$ cat config.mk
export PLATFORM = ihp-sg13g2
export DESIGN_NAME = hall_speed_meter_flat
export DESIGN_NICKNAME = d
export VERILOG_FILES = /design/src/rtl/hall_speed_meter_if.sv /design/src/rtl/hall_speed_meter.sv /design/src/flat_wrapper.sv
export SDC_FILE = /design/constraint.sdc
export NUM_CORES = 1
export LEC_CHECK = 0
export ABC_AREA = 1
export BUFFER_PORTS_ARGS = -buffer_cell sg13g2_buf_2
export CAP_MARGIN = 10
export CORE_MARGIN = 20
export CORE_UTILIZATION = 45
export CTS_CLUSTER_DIAMETER = 120
export CTS_CLUSTER_SIZE = 6
export DETAILED_ROUTE_END_ITERATION = 6
export HOLD_SLACK_MARGIN = 0.05
export MAX_ROUTING_LAYER = Metal4
export SLEW_MARGIN = 20
export SYNTH_ARGS = -nofsm -noshare
export SYNTH_HDL_FRONTEND = slang
export SYNTH_SLANG_ARGS = --single-unit
$ cat constraint.sdc
create_clock -name clk -period 2.92 [get_ports clk]
set_clock_uncertainty 0.15 [all_clocks]
set_input_delay 0.292 -clock clk [delete_from_list [all_inputs] [get_ports clk]]
set_output_delay 0.292 -clock clk [all_outputs]
set_load 0.02 [all_outputs]
$ cat src/rtl/hall_speed_meter_if.sv
// Window/Hall inputs and published speed-sample outputs of one hall_speed_meter.
// The timer/test side uses master; the meter uses slave.
interface hall_speed_meter_if #(
  parameter int CNT_W = 16
);
  logic                    start;
  logic                    clr;
  logic [2:0]              hall;
  logic signed [CNT_W-1:0] speed;
  logic                    speed_valid;
  logic                    dir;
  logic                    hall_err;
  logic                    stall;

  modport master (
    output start, clr, hall,
    input  speed, speed_valid, dir, hall_err, stall
  );

  modport slave (
    input  start, clr, hall,
    output speed, speed_valid, dir, hall_err, stall
  );
endinterface

$ cat src/rtl/hall_speed_meter.sv
// Per-wheel Hall speed meter: synchronise and debounce the Hall code, track rotor position,
// count signed steps inside the start/clr window and publish one sample per clr rising edge.
module hall_speed_meter #(
  parameter int CNT_W     = 16,
  parameter int FILT_LEN  = 4,
  parameter int STALL_WIN = 4
) (
  input logic               clk,
  input logic               rst_n,
  hall_speed_meter_if.slave bus
);
  localparam int FCW = $clog2(FILT_LEN + 1);
  localparam int SCW = $clog2(STALL_WIN + 1);
  localparam logic [FCW-1:0]          FILT_MAX  = FCW'(FILT_LEN);
  localparam logic [SCW-1:0]          STALL_MAX = SCW'(STALL_WIN);
  localparam logic signed [CNT_W-1:0] ACC_MAX   = {1'b0, {(CNT_W-1){1'b1}}};
  localparam logic signed [CNT_W-1:0] ACC_MIN   = {1'b1, {(CNT_W-1){1'b0}}};
  localparam logic signed [CNT_W-1:0] ACC_ZERO  = {CNT_W{1'b0}};
  localparam logic signed [CNT_W-1:0] ACC_ONE   = {{(CNT_W-1){1'b0}}, 1'b1};

  // Bit 3 flags an illegal code; bits 2:0 give the position in forward order.
  function automatic logic [3:0] decode(input logic [2:0] code);
    case (code)
      3'd1:    decode = 4'd0;
      3'd3:    decode = 4'd1;
      3'd2:    decode = 4'd2;
      3'd6:    decode = 4'd3;
      3'd4:    decode = 4'd4;
      3'd5:    decode = 4'd5;
      default: decode = 4'b1000;
    endcase
  endfunction

  logic [2:0]              sync1_q, sync1_d, sync2_q, sync2_d;
  logic [2:0]              cand_q, cand_d, filt_q, filt_d;
  logic [FCW-1:0]          fcnt_q, fcnt_d;
  logic [2:0]              pos_q, pos_d;
  logic                    pos_valid_q, pos_valid_d;
  logic                    dir_q, dir_d;
  logic                    err_q, err_d;
  logic                    clr_q, clr_d;
  logic signed [CNT_W-1:0] acc_q, acc_d, speed_q, speed_d;
  logic [SCW-1:0]          stall_cnt_q, stall_cnt_d;
  logic                    speed_valid_q, speed_valid_d;
  logic                    hall_err_q, hall_err_d;
  logic                    stall_q, stall_d;

  logic       filt_chg_s, snap_s, count_en_s, up_s, dn_s, ev_err_s;
  logic [3:0] dec_s;
  logic [2:0] pos_inc_s, pos_dec_s;

  // Next-state logic for filter, position tracker, accumulator, snapshot and stall counter.
  always_comb begin
    sync1_d = bus.hall;
    sync2_d = sync1_q;
    cand_d  = cand_q;
    fcnt_d  = fcnt_q;
    if (sync2_q != cand_q) begin
      cand_d = sync2_q;
      fcnt_d = FCW'(1);
    end else if (fcnt_q != FILT_MAX) begin
      fcnt_d = fcnt_q + FCW'(1);
    end else begin
      fcnt_d = fcnt_q;
    end

    filt_chg_s = (fcnt_q == FILT_MAX) && (cand_q != filt_q);
    filt_d     = filt_chg_s ? cand_q : filt_q;
    dec_s      = decode(cand_q);
    pos_inc_s  = (pos_q == 3'd5) ? 3'd0 : pos_q + 3'd1;
    pos_dec_s  = (pos_q == 3'd0) ? 3'd5 : pos_q - 3'd1;

    pos_d       = pos_q;
    pos_valid_d = pos_valid_q;
    dir_d       = dir_q;
    up_s        = 1'b0;
    dn_s        = 1'b0;
    ev_err_s    = 1'b0;
    if (!filt_chg_s) begin
      pos_d = pos_q;
    end else if (dec_s[3]) begin
      ev_err_s    = 1'b1;
      pos_valid_d = 1'b0;
    end else if (!pos_valid_q) begin
      pos_d       = dec_s[2:0];
      pos_valid_d = 1'b1;
    end else begin
      pos_d = dec_s[2:0];
      if (dec_s[2:0] == pos_inc_s) begin
        up_s  = 1'b1;
        dir_d = 1'b1;
      end else if (dec_s[2:0] == pos_dec_s) begin
        dn_s  = 1'b1;
        dir_d = 1'b0;
      end else begin
        ev_err_s = 1'b1;
      end
    end

    // A delta landing on the snap cycle is dropped because clr is high.
    snap_s     = bus.clr & ~clr_q;
    count_en_s = bus.start & ~bus.clr;
    clr_d      = bus.clr;
    if (snap_s) begin
      acc_d = ACC_ZERO;
    end else if (count_en_s && up_s && (acc_q != ACC_MAX)) begin
      acc_d = acc_q + ACC_ONE;
    end else if (count_en_s && dn_s && (acc_q != ACC_MIN)) begin
      acc_d = acc_q - ACC_ONE;
    end else begin
      acc_d = acc_q;
    end
    err_d = snap_s ? ev_err_s : (err_q | ev_err_s);

    speed_valid_d = snap_s;
    if (!snap_s) begin
      stall_cnt_d = stall_cnt_q;
      speed_d     = speed_q;
      hall_err_d  = hall_err_q;
      stall_d     = stall_q;
    end else begin
      if (acc_q != ACC_ZERO) begin
        stall_cnt_d = {SCW{1'b0}};
      end else if (stall_cnt_q != STALL_MAX) begin
        stall_cnt_d = stall_cnt_q + SCW'(1);
      end else begin
        stall_cnt_d = stall_cnt_q;
      end
      speed_d    = acc_q;
      hall_err_d = err_q;
      stall_d    = (stall_cnt_d == STALL_MAX);
    end
  end

  // State and output registers.
  always_ff @(posedge clk or negedge rst_n) begin
    if (!rst_n) begin
      sync1_q       <= 3'd0;
      sync2_q       <= 3'd0;
      cand_q        <= 3'd0;
      filt_q        <= 3'd0;
      fcnt_q        <= {FCW{1'b0}};
      pos_q         <= 3'd0;
      pos_valid_q   <= 1'b0;
      dir_q         <= 1'b0;
      err_q         <= 1'b0;
      clr_q         <= 1'b0;
      acc_q         <= ACC_ZERO;
      speed_q       <= ACC_ZERO;
      stall_cnt_q   <= {SCW{1'b0}};
      speed_valid_q <= 1'b0;
      hall_err_q    <= 1'b0;
      stall_q       <= 1'b0;
    end else begin
      sync1_q       <= sync1_d;
      sync2_q       <= sync2_d;
      cand_q        <= cand_d;
      filt_q        <= filt_d;
      fcnt_q        <= fcnt_d;
      pos_q         <= pos_d;
      pos_valid_q   <= pos_valid_d;
      dir_q         <= dir_d;
      err_q         <= err_d;
      clr_q         <= clr_d;
      acc_q         <= acc_d;
      speed_q       <= speed_d;
      stall_cnt_q   <= stall_cnt_d;
      speed_valid_q <= speed_valid_d;
      hall_err_q    <= hall_err_d;
      stall_q       <= stall_d;
    end
  end

  assign bus.speed       = speed_q;
  assign bus.speed_valid = speed_valid_q;
  assign bus.dir         = dir_q;
  assign bus.hall_err    = hall_err_q;
  assign bus.stall       = stall_q;
endmodule

$ cat src/flat_wrapper.sv
// flat-port wrapper written by rule: the top's interface ports become plain ports
module hall_speed_meter_flat 
#(
  parameter int CNT_W     = 16,
  parameter int FILT_LEN  = 4,
  parameter int STALL_WIN = 4
)
  (clk, rst_n, bus_start, bus_clr, bus_hall, bus_speed, bus_speed_valid, bus_dir, bus_hall_err, bus_stall);
  hall_speed_meter_if #(.CNT_W(CNT_W)) bus_i ();
  input logic clk;
  input logic rst_n;
  input wire logic [$bits(bus_i.start)-1:0] bus_start;
  input wire logic [$bits(bus_i.clr)-1:0] bus_clr;
  input wire logic [$bits(bus_i.hall)-1:0] bus_hall;
  output wire logic [$bits(bus_i.speed)-1:0] bus_speed;
  output wire logic [$bits(bus_i.speed_valid)-1:0] bus_speed_valid;
  output wire logic [$bits(bus_i.dir)-1:0] bus_dir;
  output wire logic [$bits(bus_i.hall_err)-1:0] bus_hall_err;
  output wire logic [$bits(bus_i.stall)-1:0] bus_stall;
  assign bus_i.start = bus_start;
  assign bus_i.clr = bus_clr;
  assign bus_i.hall = bus_hall;
  assign bus_speed = bus_i.speed;
  assign bus_speed_valid = bus_i.speed_valid;
  assign bus_dir = bus_i.dir;
  assign bus_hall_err = bus_i.hall_err;
  assign bus_stall = bus_i.stall;
  hall_speed_meter #(.CNT_W(CNT_W), .FILT_LEN(FILT_LEN), .STALL_WIN(STALL_WIN)) u_core (.clk(clk), .rst_n(rst_n), .bus(bus_i));
endmodule
==> out/qor.yml, run 1 <==
worst_slack_ns: 0.237
syn_to_final_growth_pct: 13.1
r2r_start: "u_core.pos_q[0]"
finalCriticalPeriod_ns: 2.68
yosysWarnings: 1
coreArea_sq_mm: 0.0125
numCtsBuffers: 17
max-slew-margin-rel_pct: 85.1
viasPerCell: 6.07
dpl.hpwl_um: 7780
synth_comb_area_leader: "simple AND/OR/NAND/NOR gates"
drc: 0
syn_avg_cell_area_sq_um: 14.8
critPathLaunch: "u_core.pos_q[0]"
synth-compound-area-share_pct: 12.2
drive_gt1_share_pct: 11.5
grt_max_degree: 17
ioPinCount: 27
routed-wl-metal4_um: 354
ant_nets: 0
die_h_um: 154
outcome: "finished, violations left"
wl_um: 10400
violations: "max-fanout violations"
die_width_um: 154
synth-xor-area-share_pct: 7.14
yosysSeqAreaShare_pct: 49.9
cts_tree: "built"
crit_required_ns: 2.99
grt_util_all_layers_pct: 8.65
rsz0062_at_grt: "no"
syn_area_sq_mm: 0.00589
cpPeakStageDelay_ns: 0.27
cp-end-kind: "register"
path_class: "register to register"
port-buffer-count: 26
pre_cts_slack_ns: 0.249
setup-tns-final_ns: 0
grt_pass1_vias: 2787
taps: 0
synth-seq-cells: 60
path_cells: "xor2_1 -> nand2_1 -> nand2b_1 -> nand2_1 -> nand2_1 -> nor2_1 -> nand3_1 -> buf_4 -> buf_1 -> buf_1 -> nor2_1 -> inv_1 -> nand2_1 -> nor2b_1 -> nand3_1 -> o21ai_1 -> nand3_1 -> o21ai_1 -> nand3_1 -> nand2_1 -> nand2_1 -> nand3_1 -> nand2_1"
cp_data_arrival_time_ns: 2.75
clkTransAtPathRegs_ns: 0.03
drt_iter0_markers: 91
slew_viol_final: 0
worst_slew_pin_slew_ns: 0.373
drv_fanout: 1
row_count: 29
fin_crit_sh_pct: 91.9
initial_core_util_pct: 47.1
vias: 2791
cts_resized: 0
setup_violations: 0
wl_metal3_um: 4350
max_freq_mhz: 373
start_kind: "register"
clock_sinks: 60
die-area_sq_mm: 0.0239
path_max_fanout: 8
dr.pass1.iters: 4
synth.area.mux_share_pct: 0.616
cellLeakagePower_nw: 404
postSynthCellCount: 398
nets: 465
ys_types: 27
p_per_area_mw_per_mm2: 303
antenna_found_initial: 0
min-delay-path-class: "register to register"
antenna_cells: 0
wl_per_cell_um: 22.6
clk_latency_ns: 0.33
timing.final.hold_violations: 0
clockBufferDepth: 2
cts_root_buf: "buf_4"
worstHoldStart: "u_core.sync1_q[2]"
gp_congestion: 0.598
maxCapViolCount: 0
detail_route.wirelength.metal2_um: 5710
htree_levels: 4
path_common_cell: "nand2_1"
overflow: 0
syn_nets: 405
slowest_stage: "dfrbpq_1"
synth-simple-area-share_pct: 22.6
irDropWorstVdd_mv: 4.98
grt_pass1_wl_um: 16800
-- metal layers --
metal	GRT usage, %	up-vias	part of all wire, %
Metal1	-	1457	-
Metal2	16.4	1261	55
Metal3	9.21	73	42
Metal4	0.212	0	3.4
Metal5	-	-	0
-- per-stage QoR --
step	area (sq um)	power, mW	hold WS [ns]	std cells	utilization (%)
after detailed placement	6130	1.37	0.0342	431	48.9
final	6670	2.02	0.0548	460	53.2
after CTS	6650	2.04	0.0561	459	53.1
after global routing	6670	2.10	0.0645	460	53.2
after global placement	6130	1.37	0.0354	431	48.9
after floorplan	5890	1.31	0.0336	398	-
-- where the power goes --
| part | switching, mW | internal, mW |
|---|---|---|
| logic | 0.0974 | 0.0672 |
| clock network | 0.237 | 0.416 |
| registers | 0.0249 | 1.18 |
| total | 0.359 | 1.66 |
-- kinds of logic (layout without fill, tap and decap cells) --
| family | count (synthesis) | count (layout) |
|---|---|---|
| XOR/XNOR | 29 | 29 |
| AND/OR/NAND/NOR | 164 | 164 |
| buffers and inverters | 65 | 127 |
| AO/OA/AOI/OAI | 78 | 78 |
| multiplexers | 2 | 2 |
| flip-flops | 60 | 60 |
-- worst max-delay path, delay by kind of cell (launching register included) --
kind            cells  cell delay (ns)
simple gates       16             1.16
compound gates      2             0.27
xor+xnor            1             0.19
flops               1             0.27
buf+inv             4             0.55
-- cell usage after synthesis, drive strengths merged --
cell | n | share of area, %
xnor2 | 25 | 6.2
nand4 | 5 | 0.92
o21ai | 45 | 6.9
and2 | 1 | 0.15
nor3 | 10 | 1.7
nand3 | 24 | 3.7
nand2 | 67 | 8.5
nor2b | 5 | 0.83
xor2 | 4 | 0.98
buf | 15 | 2.8
mux2 | 2 | 0.62
dfrbpq | 60 | 50
inv | 50 | 4.7
nor2 | 43 | 5.4
nand3b | 2 | 0.43
a21oi | 29 | 4.5
a21o | 3 | 0.65
a22oi | 1 | 0.18
nand2b | 7 | 1.1
-- layout make-up --
type / count / area [sq um]
Inverter: 50 / 279
Multi-Input combinational cell: 273 / 2510
Clock inverter: 4 / 21.8
Fill cell: 707 / 5860
Sequential cell: 60 / 2940
Clock buffer: 17 / 392
Timing Repair Buffer: 56 / 524
-- cell usage in the layout, fill, tap and decap left out, drive strengths merged --
master / netlist / layout
nand2: 67 / 67
nand4: 5 / 5
dlygate4sd3: 0 / 7
nand3: 24 / 24
dfrbpq: 60 / 60
nor2: 43 / 43
nand2b: 7 / 7
inv: 50 / 54
a21o: 3 / 3
o21ai: 45 / 45
nor3: 10 / 10
xor2: 4 / 4
xnor2: 25 / 25
buf: 15 / 66
a22oi: 1 / 1
a21oi: 29 / 29
and2: 1 / 1
nand3b: 2 / 2
nor2b: 5 / 5
mux2: 2 / 2
-- registers in the layout, indices dropped and copies added, names as in the netlist --
register                flops
u_core.acc_q               16
u_core.bus.speed           16
u_core.cand_q               3
u_core.fcnt_q               3
u_core.filt_q               3
u_core.pos_q                3
u_core.stall_cnt_q          3
u_core.sync1_q              3
u_core.sync2_q              3
u_core.bus.dir              1
u_core.bus.hall_err         1
u_core.bus.speed_valid      1
u_core.bus.stall            1
u_core.clr_q                1
u_core.err_q                1
u_core.pos_valid_q          1
-- path summary, 6_finish.rpt --
check                               endpoint  slack, ns  cells after the start
max                         u_core.acc_q[14]       0.24                     23
min                        u_core.sync2_q[2]       0.05                      0
max reg2reg                 u_core.acc_q[14]       0.24                     23
min reg2reg                u_core.sync2_q[2]       0.05                      0
max in group asynchronous   u_core.fcnt_q[2]       1.46                      5
min in group asynchronous    u_core.acc_q[9]       0.38                      2
-- repair_timing --
item	in CTS	in global routing
endpoints found under the setup margin	0	3
setup buffers	0	1
hold buffers	7	0
endpoints found under the hold margin	9	0
No activity file was read; power rests on OpenSTA's default activity.
==> inputs of run 2 (changes only) <==
--- a/config.mk
+++ b/config.mk
@@ -15,6 +15,7 @@
 export DETAILED_ROUTE_END_ITERATION = 6
 export HOLD_SLACK_MARGIN = 0.05
 export MAX_ROUTING_LAYER = Metal4
+export PLACE_DENSITY_LB_ADDON = 0.2
 export SLEW_MARGIN = 20
 export SYNTH_ARGS = -nofsm -noshare
 export SYNTH_HDL_FRONTEND = slang
==> run 2 against run 1 <==
  * The flow still finishes with violations (max-fanout violations)
  * Final cell count increased by 1.5%
  * Hold slack improved by 0.013 ns
  * Flip-flop and latch count unchanged
  * Sequential share of layout area decreased by 0.46 points
  * Highest routed layer unchanged
  * First-iteration DRC count increased by 34%
  * Global-route usage decreased by 0.42 points
  * Critical path depth unchanged
  * Total power decreased by 0.15%
  * Die area unchanged
  * Combinational power about the same
  * Count of clock-buffer cells in the layout unchanged
==> out/qor.yml, run 2 (synthesis results as in run 1) <==
outcome: "finished, violations left"
violations: "max-fanout violations"
worst_slew_pin_slew_ns: 0.314
irDropWorstVdd_mv: 6.12
cts_root_buf: "buf_4"
clkTransAtPathRegs_ns: 0.03
finalCriticalPeriod_ns: 2.64
grt_max_degree: 17
grt_pass1_vias: 2654
antenna_cells: 0
numCtsBuffers: 17
start_kind: "register"
dp_cells: 434
path_max_fanout: 8
routed-wl-metal4_um: 254
whs_ns: 0.0681
overflow: 0
htree_levels: 4
max_freq_mhz: 379
ant_nets: 0
rsz0062_at_grt: "no"
dr.pass1.iters: 4
cp_data_arrival_time_ns: 2.70
gp_congestion: 0.585
die_h_um: 154
row_count: 29
cp.buffers_inverters: 5
viasPerCell: 5.90
ioPinCount: 27
fin_crit_sh_pct: 90.3
p_per_area_mw_per_mm2: 299
cts_tree: "built"
die_width_um: 154
syn_to_final_growth_pct: 14.3
taps: 0
wl_per_cell_um: 21.5
cpPeakStageDelay_ns: 0.27
slew_viol_final: 0
path_delay_family: "simple AND/OR/NAND/NOR gates"
coreArea_sq_mm: 0.0125
path_class: "register to register"
clk_latency_ns: 0.33
setup-tns-final_ns: 0
wl_um: 10000
path_common_cell: "nand2_1"
layout.cells.non_filler: 467
maxCapViolCount: 0
antenna_found_initial: 0
drive_gt1_share_pct: 12.0
clockBufferDepth: 2
setup_violations: 0
mostFrequentLayoutCell: "nand2_1"
max-slew-margin-rel_pct: 87.5
dpl.hpwl_um: 7470
drc: 0
final_cell_mix: "nand2_1 (63), dfrbpq_1 (60), inv_1 (52), o21ai_1 (45), nor2_1 (42)"
detail_route.wirelength.metal2_um: 5600
drt_iter0_markers: 122
cellLeakagePower_nw: 396
die-area_sq_mm: 0.0239
crit_required_ns: 2.98
timing.final.hold_violations: 0
path_cells: "inv_1 -> nor2_1 -> nand2b_1 -> nand2_1 -> nand2_1 -> nor2_1 -> nand3_1 -> buf_4 -> buf_2 -> buf_1 -> nand2b_1 -> nand2_2 -> nand3_1 -> nand2_1 -> inv_2 -> o21ai_1 -> nand3_1 -> o21ai_1 -> nand3_1 -> nand2_1 -> nand2_1 -> nand3_1 -> nand2_1"
grt_util_all_layers_pct: 8.23
drv_fanout: 1
port-buffer-count: 26
vias: 2754
slowest_stage: "dfrbpq_1"
wl_metal3_um: 4190
initial_core_util_pct: 47.1
min-delay-path-class: "register to register"
clock_sinks: 60
cp-end-kind: "register"
grt_pass1_wl_um: 15900
nets: 472
## run 2: changes by cell type in the layout (fill, tap and decap cells not counted), sizes merged
cell	delta
buf	+6
dlygate4sd3	+1
## run 2: power by group
part           internal, mW  switching [mW]
Combinational        0.0690          0.0968
Clock                 0.416           0.234
Sequential             1.18          0.0245
Total                  1.66           0.355
## run 2: worst paths after layout
kind | start | to | slack [ns] | depth (start not counted)
max | u_core.cand_q[1] | u_core.acc_q[14] | 0.28 | 23
min | u_core.sync2_q[0] | u_core.cand_q[0] | 0.07 | 0
max reg2reg | u_core.cand_q[1] | u_core.acc_q[14] | 0.28 | 23
min reg2reg | u_core.sync2_q[0] | u_core.cand_q[0] | 0.07 | 0
max in group asynchronous | rst_n | u_core.sync1_q[1] | 1.51 | 5
min in group asynchronous | rst_n | u_core.bus.speed[2] | 0.41 | 2
## run 2: routing by layer
| metal | vias to the layer above | GRT usage, % | share of wire [%] |
|---|---|---|---|
| Metal3 | 41 | 9.02 | 42 |
| Metal5 | - | - | 0 |
| Metal1 | 1469 | - | - |
| Metal4 | 0 | 0 | 2.5 |
| Metal2 | 1244 | 15.4 | 56 |
## run 2: metrics by stage
| step | cell area (sq um) | power (mW) | utilization (%) | setup WS (ns) |
|---|---|---|---|---|
| 2_1_floorplan | 5890 | 1.31 | - | 0.662 |
| 3_3_place_gp | 6160 | 1.37 | 49.2 | 0.219 |
| 3_5_place_dp | 6160 | 1.37 | 49.2 | 0.142 |
| 4_1_cts | 6700 | 2.04 | 53.5 | 0.117 |
| 5_1_grt | 6740 | 2.10 | 53.8 | 0.0187 |
| 6_report | 6740 | 2.02 | 53.8 | 0.283 |
## run 2: final cells by class
cell class	instances	area, sq um
Fill cell	731	5780
Sequential cell	60	2940
Multi-Input combinational cell	273	2510
Timing Repair Buffer	63	595
Clock buffer	17	392
Inverter	50	279
Clock inverter	4	21.8
## run 2: what timing repair did
item                       in CTS  in global routing
hold endpoints to repair       10                  0
setup buffers                   0                  4
hold buffers                    8                  0
setup endpoints to repair       0                  4
gates resized for setup         0                  1
==> inputs of run 3 (changes only) <==
--- a/config.mk
+++ b/config.mk
@@ -16,6 +16,7 @@
 export HOLD_SLACK_MARGIN = 0.05
 export MAX_ROUTING_LAYER = Metal4
 export PLACE_DENSITY_LB_ADDON = 0.2
+export REMOVE_ABC_BUFFERS = 1
 export SLEW_MARGIN = 20
 export SYNTH_ARGS = -nofsm -noshare
 export SYNTH_HDL_FRONTEND = slang
==> run 3 against run 2 <==
  * Count of clock-buffer cells in the layout did not move
  * The flow still finishes with violations (max-fanout violations)
  * First-iteration DRC count fell by 28%
  * Combinational power barely moved
  * Die area did not move
  * Critical path type unchanged
  * Setup slack got worse by 0.061 ns
  * Largest power group unchanged
==> out/qor.yml, run 3 (synthesis results as in run 1) <==
violations: "max-fanout violations"
wl_per_cell_um: 21.2
grt_util_all_layers_pct: 8.35
drv_fanout: 1
max-slew-margin-rel_pct: 90.4
htree_levels: 4
coreArea_sq_mm: 0.0125
cp_data_arrival_time_ns: 2.76
path_common_cell: "nand2_1"
max_freq_mhz: 371
p_per_area_mw_per_mm2: 300
dp_cells: 435
vias: 2675
antenna_cells: 0
fillers: 718
cp-end-kind: "register"
cts_tree: "built"
whs_ns: 0.0619
initial_core_util_pct: 47.1
switching_share_pct: 17.7
power.switching_uw: 358
nets: 472
dpl.hpwl_um: 7470
p_comb_share_pct: 8.2
dr.pass1.iters: 4
drive_gt1_share_pct: 12.8
antenna_found_initial: 0
finalCriticalPeriod_ns: 2.70
seqPwrFrac_pct: 59.5
seqCellArea_sq_mm: 0.00295
cp.buffers_inverters: 6
fin_crit_sh_pct: 92.4
wl_um: 9900
clockBufferDepth: 2
path_max_fanout: 8
grt_pass1_wl_um: 16300
grt_pass1_vias: 2803
drc: 0
setup-tns-final_ns: 0
pre_cts_slack_ns: 0.0970
clock_sinks: 60
path_delay_family: "simple AND/OR/NAND/NOR gates"
maxCapViolCount: 0
path_class: "register to register"
clkPwrFrac_pct: 32.3
slowest_stage: "dfrbpq_2"
die_width_um: 154
crit_required_ns: 2.98
clkTransAtPathRegs_ns: 0.03
syn_to_final_growth_pct: 14.4
viasPerCell: 5.73
drt_iter0_markers: 88
fin_util_pct: 53.8
start_kind: "register"
setup_violations: 0
path_cells: "inv_1 -> nor2_1 -> nand2b_1 -> nand2_1 -> nand2_1 -> nor2_1 -> nand3_1 -> buf_4 -> buf_2 -> buf_1 -> buf_2 -> nor2_1 -> inv_1 -> nand2_1 -> nor2b_1 -> nand3_1 -> o21ai_1 -> nand3_1 -> o21ai_1 -> nand3_1 -> nand2_1 -> nand2_1 -> nand3_1 -> nand2_1"
irDropWorstVdd_mv: 4.75
worst_slew_pin_slew_ns: 0.241
clk_latency_ns: 0.33
die_h_um: 154
cts_root_buf: "buf_4"
outcome: "finished, violations left"
final_cell_mix: "nand2_1 (63), dfrbpq_1 (56), inv_1 (52), o21ai_1 (45), nor2_1 (41)"
p_int_mw: 1.66
overflow: 0
numCtsBuffers: 17
worst_slack_ns: 0.222
port-buffer-count: 26
multi_input_area_sq_mm: 0.00251
cpPeakStageDelay_ns: 0.24
layout.cells.non_filler: 467
ioPinCount: 27
taps: 0
mostFrequentLayoutCell: "nand2_1"
row_count: 29
ant_nets: 0
timing.final.hold_violations: 0
slew_viol_final: 0
min-delay-path-class: "register to register"
gp_congestion: 0.582
cellLeakagePower_nw: 396
grt_max_degree: 17
die-area_sq_mm: 0.0239
-- run 3: routing by layer --
layer	vias to the layer above	share of wire (%)	track usage [%]	wire (um)
Metal1	1468	-	-	-
Metal3	31	46	10.0	4590
Metal5	-	0	-	0
Metal4	0	1.6	0	154
Metal2	1176	52	14.5	5160
-- run 3: what timing repair did --
item,in CTS,in global routing
resized for setup,0,7
hold endpoints to repair,10,0
setup buffers,0,3
hold buffers,8,0
endpoints found under the setup margin,0,4
-- run 3: cell type report --
cell class	count	area share, %
clock buffers	17	5.81
multi-input cells	273	37.3
flip-flops and latches	60	43.7
clock inverters	4	0.323
inverters	50	4.14
repair buffers	63	8.72
-- run 3: power by group through the flow --
| stage | Sequential (mW) | Clock, mW | Combinational (mW) |
|---|---|---|---|
| global placement | 1.21 | 0 | 0.158 |
| detailed placement | 1.21 | 0 | 0.161 |
| floorplan | 1.23 | 0 | 0.0820 |
| finish | 1.20 | 0.652 | 0.167 |
| CTS | 1.20 | 0.668 | 0.169 |
| global route | 1.21 | 0.701 | 0.188 |
-- run 3: final timing paths --
| kind | startpoint | end | slack (ns) | cells after the start |
|---|---|---|---|---|
| max | u_core.cand_q[1] | u_core.acc_q[14] | 0.22 | 24 |
| min | u_core.sync2_q[2] | u_core.cand_q[2] | 0.06 | 0 |
| max reg2reg | u_core.cand_q[1] | u_core.acc_q[14] | 0.22 | 24 |
| min reg2reg | u_core.sync2_q[2] | u_core.cand_q[2] | 0.06 | 0 |
| max in group asynchronous | rst_n | u_core.filt_q[0] | 1.44 | 5 |
| min in group asynchronous | rst_n | u_core.acc_q[11] | 0.41 | 2 |
-- run 3: metrics by stage --
stage                     instance area (sq um)  power, mW
final                                      6740       2.02
after global routing                       6740       2.10
after CTS                                  6700       2.04
after detailed placement                   6150       1.37
after global placement                     6150       1.37
after floorplan                            5730       1.31
